**src/rtl/pipelined_register_file_if.sv**
```systemverilog
// Bus between decode/write-back and the pipelined register file.
// Grouped so both read ports, the write port and the reserve port travel together.
interface pipelined_register_file_if #(
    parameter int DATA_WIDTH = 32,
    parameter int ADDR_WIDTH = 4
);
    logic [ADDR_WIDTH-1:0] Rprimary;
    logic [ADDR_WIDTH-1:0] Rsecondary;
    logic [ADDR_WIDTH-1:0] Rwrite;
    logic                  WriteRegSignal;
    logic [DATA_WIDTH-1:0] WriteData;
    logic                  ReserveSignal;
    logic [ADDR_WIDTH-1:0] Rreserve;
    logic [DATA_WIDTH-1:0] ReadPrimary;
    logic [DATA_WIDTH-1:0] ReadSecondary;
    logic                  BusyPrimary;
    logic                  BusySecondary;
    logic [ADDR_WIDTH:0]   BusyCount;

    modport master (
        output Rprimary, Rsecondary, Rwrite, WriteRegSignal, WriteData,
               ReserveSignal, Rreserve,
        input  ReadPrimary, ReadSecondary, BusyPrimary, BusySecondary, BusyCount
    );

    modport slave (
        input  Rprimary, Rsecondary, Rwrite, WriteRegSignal, WriteData,
               ReserveSignal, Rreserve,
        output ReadPrimary, ReadSecondary, BusyPrimary, BusySecondary, BusyCount
    );
endinterface

```
**src/rtl/pipelined_register_file.sv**
```systemverilog
// Register bank with two registered read ports, write-to-read bypass and a
// per-register busy scoreboard used by the hazard unit to stall.
module pipelined_register_file #(
    parameter int DATA_WIDTH = 32,
    parameter int ADDR_WIDTH = 4,
    parameter int ZERO_REG   = 0
) (
    input  logic ClockInput,
    input  logic ResetInput,
    pipelined_register_file_if.slave bus
);
    localparam int DEPTH   = 2 ** ADDR_WIDTH;
    localparam bit ZERO_EN = (ZERO_REG != 0);

    logic [DATA_WIDTH-1:0] reg_q [DEPTH];
    logic [DATA_WIDTH-1:0] reg_d [DEPTH];
    logic [DEPTH-1:0]      busy_q;
    logic [DEPTH-1:0]      busy_d;
    logic [DATA_WIDTH-1:0] read_primary_q;
    logic [DATA_WIDTH-1:0] read_primary_d;
    logic [DATA_WIDTH-1:0] read_secondary_q;
    logic [DATA_WIDTH-1:0] read_secondary_d;
    logic                  busy_primary_q;
    logic                  busy_primary_d;
    logic                  busy_secondary_q;
    logic                  busy_secondary_d;
    logic [ADDR_WIDTH:0]   busy_count_q;
    logic [ADDR_WIDTH:0]   busy_count_d;
    logic                  write_ok;

    always_comb begin
        write_ok = bus.WriteRegSignal && !(ZERO_EN && (bus.Rwrite == '0));

        reg_d = reg_q;
        if (write_ok) begin
            reg_d[bus.Rwrite] = bus.WriteData;
        end

        // A reserve landing on the register being written back wins: it is a new owner.
        busy_d = '0;
        for (int i = 0; i < DEPTH; i++) begin
            busy_d[i] = (busy_q[i] && !(bus.WriteRegSignal && (bus.Rwrite == ADDR_WIDTH'(i))))
                        || (bus.ReserveSignal && (bus.Rreserve == ADDR_WIDTH'(i)));
        end
        if (ZERO_EN) begin
            busy_d[0] = 1'b0;
        end

        if (write_ok && (bus.Rwrite == bus.Rprimary)) begin
            read_primary_d = bus.WriteData;
        end else begin
            read_primary_d = reg_q[bus.Rprimary];
        end

        if (write_ok && (bus.Rwrite == bus.Rsecondary)) begin
            read_secondary_d = bus.WriteData;
        end else begin
            read_secondary_d = reg_q[bus.Rsecondary];
        end

        busy_primary_d   = busy_d[bus.Rprimary];
        busy_secondary_d = busy_d[bus.Rsecondary];

        busy_count_d = '0;
        for (int i = 0; i < DEPTH; i++) begin
            busy_count_d = busy_count_d + {{ADDR_WIDTH{1'b0}}, busy_d[i]};
        end
    end

    always_ff @(posedge ClockInput) begin
        if (ResetInput) begin
            for (int i = 0; i < DEPTH; i++) begin
                reg_q[i] <= '0;
            end
            busy_q           <= '0;
            read_primary_q   <= '0;
            read_secondary_q <= '0;
            busy_primary_q   <= 1'b0;
            busy_secondary_q <= 1'b0;
            busy_count_q     <= '0;
        end else begin
            for (int i = 0; i < DEPTH; i++) begin
                reg_q[i] <= reg_d[i];
            end
            busy_q           <= busy_d;
            read_primary_q   <= read_primary_d;
            read_secondary_q <= read_secondary_d;
            busy_primary_q   <= busy_primary_d;
            busy_secondary_q <= busy_secondary_d;
            busy_count_q     <= busy_count_d;
        end
    end

    assign bus.ReadPrimary   = read_primary_q;
    assign bus.ReadSecondary = read_secondary_q;
    assign bus.BusyPrimary   = busy_primary_q;
    assign bus.BusySecondary = busy_secondary_q;
    assign bus.BusyCount     = busy_count_q;
endmodule

```
**src/flat_wrapper.sv**
```systemverilog
// flat-port wrapper written by rule: the top's interface ports become plain ports
module pipelined_register_file_flat 
#(
    parameter int DATA_WIDTH = 32,
    parameter int ADDR_WIDTH = 4,
    parameter int ZERO_REG   = 0
)
  (ClockInput, ResetInput, bus_Rprimary, bus_Rsecondary, bus_Rwrite, bus_WriteRegSignal, bus_WriteData, bus_ReserveSignal, bus_Rreserve, bus_ReadPrimary, bus_ReadSecondary, bus_BusyPrimary, bus_BusySecondary, bus_BusyCount);
  pipelined_register_file_if #(.DATA_WIDTH(DATA_WIDTH), .ADDR_WIDTH(ADDR_WIDTH)) bus_i ();
  input  logic ClockInput;
  input  logic ResetInput;
  input wire logic [$bits(bus_i.Rprimary)-1:0] bus_Rprimary;
  input wire logic [$bits(bus_i.Rsecondary)-1:0] bus_Rsecondary;
  input wire logic [$bits(bus_i.Rwrite)-1:0] bus_Rwrite;
  input wire logic [$bits(bus_i.WriteRegSignal)-1:0] bus_WriteRegSignal;
  input wire logic [$bits(bus_i.WriteData)-1:0] bus_WriteData;
  input wire logic [$bits(bus_i.ReserveSignal)-1:0] bus_ReserveSignal;
  input wire logic [$bits(bus_i.Rreserve)-1:0] bus_Rreserve;
  output wire logic [$bits(bus_i.ReadPrimary)-1:0] bus_ReadPrimary;
  output wire logic [$bits(bus_i.ReadSecondary)-1:0] bus_ReadSecondary;
  output wire logic [$bits(bus_i.BusyPrimary)-1:0] bus_BusyPrimary;
  output wire logic [$bits(bus_i.BusySecondary)-1:0] bus_BusySecondary;
  output wire logic [$bits(bus_i.BusyCount)-1:0] bus_BusyCount;
  assign bus_i.Rprimary = bus_Rprimary;
  assign bus_i.Rsecondary = bus_Rsecondary;
  assign bus_i.Rwrite = bus_Rwrite;
  assign bus_i.WriteRegSignal = bus_WriteRegSignal;
  assign bus_i.WriteData = bus_WriteData;
  assign bus_i.ReserveSignal = bus_ReserveSignal;
  assign bus_i.Rreserve = bus_Rreserve;
  assign bus_ReadPrimary = bus_i.ReadPrimary;
  assign bus_ReadSecondary = bus_i.ReadSecondary;
  assign bus_BusyPrimary = bus_i.BusyPrimary;
  assign bus_BusySecondary = bus_i.BusySecondary;
  assign bus_BusyCount = bus_i.BusyCount;
  pipelined_register_file #(.DATA_WIDTH(DATA_WIDTH), .ADDR_WIDTH(ADDR_WIDTH), .ZERO_REG(ZERO_REG)) u_core (.ClockInput(ClockInput), .ResetInput(ResetInput), .bus(bus_i));
endmodule
```
**config.mk**
```make
export PLATFORM = asap7
export DESIGN_NAME = pipelined_register_file_flat
export DESIGN_NICKNAME = d
export VERILOG_FILES = /design/src/rtl/pipelined_register_file_if.sv /design/src/rtl/pipelined_register_file.sv /design/src/flat_wrapper.sv
export SDC_FILE = /design/constraint.sdc
export NUM_CORES = 2
export LEC_CHECK = 0
export ABC_AREA = 1
export BUFFER_PORTS_ARGS = -buffer_cell BUFx2_ASAP7_75t_R
export CORE_ASPECT_RATIO = 1.75
export CORE_MARGIN = 1.5
export CORE_UTILIZATION = 45
export CORNER = WC
export DETAILED_ROUTE_END_ITERATION = 8
export PLACE_DENSITY_LB_ADDON = 0.3
export SLEW_MARGIN = 10
export SYNTH_ARGS = -nofsm -noshare
export SYNTH_HDL_FRONTEND = slang
export SYNTH_SLANG_ARGS = --single-unit
```
**constraint.sdc**
```tcl
# times in ps, capacitances in fF
create_clock -name ClockInput -period 980 [get_ports ClockInput]
set_input_delay 147 -clock ClockInput [delete_from_list [all_inputs] [get_ports ClockInput]]
set_output_delay 147 -clock ClockInput [all_outputs]
set_load 2 [all_outputs]
```
# Word level (Yosys, flattened, before mapping)
# Cells that the tools add are included.
[classes]
add_sub_neg = 15
n_lt_le_gt_ge = 6
eq_ne = 32
muxes = 15
n_bitwise = 3
reduce_logical = 85
[op_table]
columns = ["cell", "count"]
rows = [
  ["512-bit bitwise mux", 1],
  ["32-bit binary-select mux with 4-bit select", 2],
  ["32-bit 2-to-1 mux", 7],
  ["32-bit demux with 4-bit select", 1],
  ["5-bit by 1-bit adder with 5-bit output", 14],
  ["4-bit == test, second input constant", 16],
  ["1-bit logical AND", 51],
  ["4-bit by 3-bit == test with 1-bit output, second input constant", 8],
  ["4-bit by 2-bit == test with 1-bit output, second input constant", 4],
  ["1-bit zero test", 16],
  ["1-bit logical OR", 16],
  ["5-bit greater-or-equal comparator, second input constant", 3],
  ["4-bit NOT with 5-bit output", 3],
  ["4-bit by 5-bit < comparator with 1-bit output, second input constant", 2],
  ["1-bit binary-select mux with 4-bit select", 2],
  ["4-bit by 1-bit == test with 1-bit output, second input constant", 2],
  ["4-bit == test", 2],
  ["4-bit zero test", 2],
  ["5-bit by 1-bit < comparator with 1-bit output, second input constant", 1],
  ["1-bit by 1-bit adder with 2-bit output", 1],
  ["1-bit 2-to-1 mux", 2],
]
[totals]
reg_bits = 599
inputBits = 52
output_inout_bits = 71
word_cells = 178

# Logic depth before layout (Yosys ltp)
[logic_depth]
word_depth = 20
mapped_depth = 20
ltp_nobuf = 19

# Worst setup path after synthesis
# Ideal clock, no wire load.
[synth_path]
path_kind = "input -> register"
from = "in bus_WriteRegSignal"
to = "reg u_core.busy_count_q[4] (netlist: u_core.bus.BusyCount[4])"
setup_ps = 30.0
arrival_time_ps = 974.4
required_time_ps = 950.0
slack_ps = -24.4
cell_stages = 18
n_path_buf = 1
cell_sequence = "BUFx6f -> INVx2 -> NOR2x2 -> NAND2x2 -> OAI21x1 -> NAND2x1 -> FAx1 -> AOI21x1 -> INVx3 -> NOR2x1 -> AOI21x1 -> FAx1 -> INVx1 -> FAx1 -> INVx1 -> FAx1 -> INVx1 -> AND4x1"
[synth_between]
word_cells_on_any_way = 79
cone_classes = "add/sub (15); reduce/logical (64)"
[synth_rtl]
columns = ["item", "line_no", "rtl"]
rows = [
  ["start: declaration", "flat_wrapper.sv:15", "input wire logic [$bits(bus_i.WriteRegSignal)-1:0] bus_WriteRegSignal;"],
  ["1-bit logical AND", "pipelined_register_file.sv:42", "busy_d[i] = (busy_q[i] && !(bus.WriteRegSignal && (bus.Rwrite == ADDR_WIDTH'(i))))"],
  ["1-bit zero test", "pipelined_register_file.sv:42", ""],
  ["1-bit logical AND", "pipelined_register_file.sv:42", ""],
  ["1-bit logical OR", "pipelined_register_file.sv:43", "|| (bus.ReserveSignal && (bus.Rreserve == ADDR_WIDTH'(i)));"],
  ["net u_core.busy_d[2]", "pipelined_register_file.sv:18", "logic [DEPTH-1:0] busy_d;"],
  ["5-bit by 1-bit adder with 5-bit output (14 in a row)", "pipelined_register_file.sv:66", "busy_count_d = busy_count_d + {{ADDR_WIDTH{1'b0}}, busy_d[i]};"],
  ["end signal: assignment", "pipelined_register_file.sv:90", "busy_count_q <= busy_count_d;"],
  ["end: declaration", "pipelined_register_file.sv:27", "logic [ADDR_WIDTH:0] busy_count_q;"],
]
# The timed path passes the listed nets, and every way through them passes these cells.
# A chain may end at the register's enable or synchronous reset.

# Worst setup path in the final report
[layout_path]
from = "in bus_Rreserve[0]"
to = "reg u_core.busy_count_q[4] (netlist: u_core.bus.BusyCount[4])"
[layout_between]
word_cells_on_any_way = 63
cone_classes = "add/sub (15); eq/ne (15); reduce/logical (33)"
[layout_rtl]
columns = ["item", "line_no", "rtl"]
rows = [
  ["start: declaration", "flat_wrapper.sv:18", "input wire logic [$bits(bus_i.Rreserve)-1:0] bus_Rreserve;"],
  ["4-bit by 2-bit == test with 1-bit output", "pipelined_register_file.sv:43", ""],
  ["1-bit logical AND", "pipelined_register_file.sv:43", ""],
  ["1-bit logical OR", "pipelined_register_file.sv:43", ""],
  ["net u_core.busy_d[2]", "pipelined_register_file.sv:18", ""],
  ["5-bit by 1-bit adder with 5-bit output (14 in a row)", "pipelined_register_file.sv:66", ""],
]
# The timed path passes the listed nets, and every way through them passes these cells.

==> impl.org <==
** Clock tree
- Post-CTS clock slew at the launch and capture registers of the worst setup and hold paths :: 23 ps
- Root Buffer Master :: BUFx16f_ASAP7_75t_R
- Hold Buf Count CTS :: 0
- Clock tree from TritonCTS :: built
- Insertion delay of the later-clocked pin in the worst-skew pair :: about 130 ps
- Num CTS Buffers :: 31
- The clock drives 599 sinks.
- In this run the number of H-tree levels came out at 1.
- Buffers inserted during post-CTS setup optimization :: 0
- Number of buffers between clock root and the deepest sink :: 3
- Number of gates resized after CTS :: 0

** STA
- The final hold violation count was 0.
- Hold timing on the final database bottoms out at a slack of between 80 and 90 ps.
- Achievable Freq :: 1090 MHz
- For the pin with the worst max-slew slack, the measured transition is 270 ps.
- Post-route minimum period :: roughly 920 ps
- Slew Viols, Final :: 0
- Setup repair after global routing left no endpoint under its margin.
- In the post-route analysis, the smallest setup slack over all paths is 61.0 ps.
- Final clock period utilization by the worst path :: ~94%
- Final count of negative-setup-slack endpoints :: 0
- Max_slew headroom :: between 10% and 20%
- For the final database, setup skew stands at 14.8 ps.
- After routing, the total negative slack on setup checks comes to 0 ps.

** Logic synthesis
- Syn avg cell area :: around 0.11 sq um
- Summing every instance area after synthesis gives 534 sq um.
- Synthesis produced a netlist whose cell count is 4730.
- For this run, the register share of the synthesized area comes to about 33%.
- Post-Synthesis Net Count :: about 4800
- Counting flops and latches in the post-synthesis netlist gives roughly 600.
- Number of warnings printed during yosys synthesis :: 1
- Synthesis instantiated 32 different standard cells from the library.

** Routing
- After detailed routing, the average wire length per cell comes to about 3.4 microns.
- Using the TritonRoute via totals, the vias-per-cell ratio works out to between 8 and 9.
- Number of search-and-repair iterations in the first detailed-routing pass :: 7
- The routed design has between 15000 and 20000 microns of wire.
- DRT iter0 DRCs :: between 1000 and 1500
- Number of vias after detailed routing :: approximately 40000
- In this run the remaining antenna-violating nets after routing total 0.
- In the routed design, unresolved DRC markers number 0.

** Finish
- Area overhead of the layout relative to synthesis :: -3.18%
- The number of antenna diodes in the final layout is 0.
- The layout has between 6000 and 7000 filler cells.
- Final-stage net count :: 4200
- After routing the design area is between 500 and 600 sq um.
- Fraction of final layout cells sized beyond drive strength 1 :: about 22%
- Finished Layout Cells :: 4582

** Run
- Number of max-cap violations :: 0

** Die
- From bottom edge to top edge, the die measures between 40 and 50 microns.
- Number of top-level pins :: approximately 120
- The floorplan step defined a core boundary enclosing about 1200 sq um.
- The die covers between 1000 and 1500 sq um.
- Measured along the x axis, the die boundary spans around 29 microns.
- Number of placement rows :: roughly 170
- Initial core utilization :: 45.3%

** Placed design
- Placer congestion estimate :: around 0.6
- Summed over all nets, the half-perimeter wirelength after detailed placement is between 9000 and 10000 microns.
- Including well taps, the total number of placed cells is about 4500.
- The placed instances occupy a cell area of 500 sq um.
- Setup slack at placement :: -55.1 ps
- Quantity of I/O buffers inserted on ports :: between 100 and 150

** Global routing
- In the global route stage, overall resource usage came out at approximately 13%.
- The first global-routing pass estimated between 20000 and 25000 microns of wire.
- Maximum number of pins on one net before global-route repair :: 92
- The total overflow left after global routing is 0.
- The number of global-route vias before repair was between 30000 and 40000.

** Setup path
- Tracing the worst setup path back leads to its startpoint at bus_Rreserve[0].
- At the worst endpoint, the required time is 1075 ps.
- The worst setup path is launched from a primary input.
- Depth of the worst register-to-register path :: 16
- The worst register-to-register path begins at u_core.busy_q[1].
- The worst setup path is captured at a flip-flop.
- Endpoint arrival time on the critical path :: just over 1000 ps
- Of all nets on the critical path, the largest fanout is 4.
- For flop-to-flop paths, the worst setup slack is approximately 89 ps.
- The most critical setup path has its endpoint at u_core.bus.BusyCount[4].
- Worst reg2reg path endpoint :: u_core.bus.BusyCount[4]
- Class of the most critical setup path :: in -> reg

** Min path
- The tightest min-delay check is of the reg -> reg type.
- Instance count along the most critical hold path :: 1

** Status
- The run finished with clean final reports.

** Power
- Lkg Pwr :: between 6 and 7 uW
- For this design the ratio of total power to cell area is approximately 2600 nW/um^2.
- Peak VDD IR :: between 1.5 and 2 mV
-- report_power, final --
group          leakage (uW)  switching, uW  internal (uW)
combinational          4.61            122           92.5
sequential             1.54           12.1            595
clock                 0.371            203            296
total                  6.52            337            984
-- flip-flops by register name (all words and copies together), names as in the netlist --
name,flops
u_core.busy_q,16
u_core.bus.BusySecondary,1
u_core.bus.ReadSecondary,32
u_core.reg_q,512
u_core.bus.BusyPrimary,1
u_core.bus.BusyCount,5
u_core.bus.ReadPrimary,32
-- layout by cell type (no fill, tap or decap), types with 10 or more instances in the layout --
cell type	instances
AOI21x1_ASAP7_75t_R	169
FAx1_ASAP7_75t_R	10
OA21x2_ASAP7_75t_R	64
BUFx6f_ASAP7_75t_R	25
OAI21x1_ASAP7_75t_R	33
OA211x2_ASAP7_75t_R	448
INVx1_ASAP7_75t_R	393
NOR2x1_ASAP7_75t_R	27
BUFx24_ASAP7_75t_R	30
BUFx2_ASAP7_75t_R	178
AND2x2_ASAP7_75t_R	43
INVx3_ASAP7_75t_R	15
AO21x1_ASAP7_75t_R	1477
AND3x1_ASAP7_75t_R	15
NAND2x1_ASAP7_75t_R	507
NOR2x2_ASAP7_75t_R	14
BUFx3_ASAP7_75t_R	25
DFFHQNx1_ASAP7_75t_R	599
NAND2x2_ASAP7_75t_R	11
BUFx5_ASAP7_75t_R	18
-- synth_stat cells, drive strengths merged --
cell    instances  area [sq um]
NAND2         518          46.0
XOR2            2         0.321
NAND3           6          1.22
AND2           47          4.34
BUF           873          68.4
OAI21          33          3.85
AND5            1         0.117
FA             10          2.04
AND4            3         0.306
OA211         448          52.3
AO21         1477           129
NOR2           41          4.34
INV           416          18.5
DFFHQN        599           175
MAJ             1         0.131
NOR3            1         0.160
AND3           15          1.31
AOI21         169          19.7
OA21           64          6.53
XNOR2           6         0.962
-- stage by stage --
step                      util (%)  power [uW]
after floorplan                  -         814
after global placement        42.3         844
after detailed placement      42.3         845
after CTS                     43.8        1330
after global routing          43.8        1350
final                         43.8        1330
-- per-layer routing --
| metal | GRT usage, % | wire length, microns |
|---|---|---|
| M2 | 27.3 | 5140 |
| M3 | 29.2 | 8380 |
| M4 | 2.07 | 1650 |
| M5 | 2.94 | 526 |
| M6 | 0 | 4 |
| M7 | 0 | 0 |
-- final cells by class --
type | count | area, sq um | share of cell area (%)
clock buffer | 50 | 16.6 | 3.21
clock inverter | 6 | 0.437 | 0.0845
inverter | 416 | 19.0 | 3.68
multi-input combinational | 2842 | 273 | 52.7
sequential | 599 | 175 | 33.8
tap | 421 | 12.3 | 2.37
timing repair buffer | 248 | 21.6 | 4.18
-- worst min path at each step --
stage                        end               from  slack [ps]
6_report       u_core.reg_q[374]  u_core.reg_q[374]          82
5_1_grt        u_core.reg_q[108]  bus_WriteData[12]          78
4_1_cts        u_core.reg_q[235]  bus_WriteData[11]          75
3_5_place_dp   u_core.reg_q[353]  u_core.reg_q[353]          82
3_3_place_gp   u_core.reg_q[379]  u_core.reg_q[379]          80
2_1_floorplan  u_core.reg_q[352]  u_core.reg_q[352]          79
-- critical path: stages --
cell	delay, ps
BUFx2_ASAP7_75t_R	31
INVx1_ASAP7_75t_R	21
AND3x1_ASAP7_75t_R	45
NAND2x1_ASAP7_75t_R	25
NAND2x1_ASAP7_75t_R	32
FAx1_ASAP7_75t_R	103
BUFx2_ASAP7_75t_R	53
AOI21x1_ASAP7_75t_R	41
INVx3_ASAP7_75t_R	27
NOR2x2_ASAP7_75t_R	20
AOI21x1_ASAP7_75t_R	20
FAx1_ASAP7_75t_R	128
INVx1_ASAP7_75t_R	32
FAx1_ASAP7_75t_R	107
INVx1_ASAP7_75t_R	39
FAx1_ASAP7_75t_R	52
INVx1_ASAP7_75t_R	38
AND4x1_ASAP7_75t_R	51
-- cell families (layout without fill, tap and decap cells) --
logic type | count (synthesis) | in the layout | synth area share, %
AOI/OAI and AO/OA | 2191 | 2191 | 39.6
xor gates and xnor gates | 8 | 8 | 0.240
adders and majority gates | 11 | 11 | 0.406
buffers and inverters | 1289 | 720 | 16.3
DFF | 599 | 599 | 32.7
and+or+nand+nor | 632 | 632 | 10.8
No activity file was read; power rests on OpenSTA's default activity.
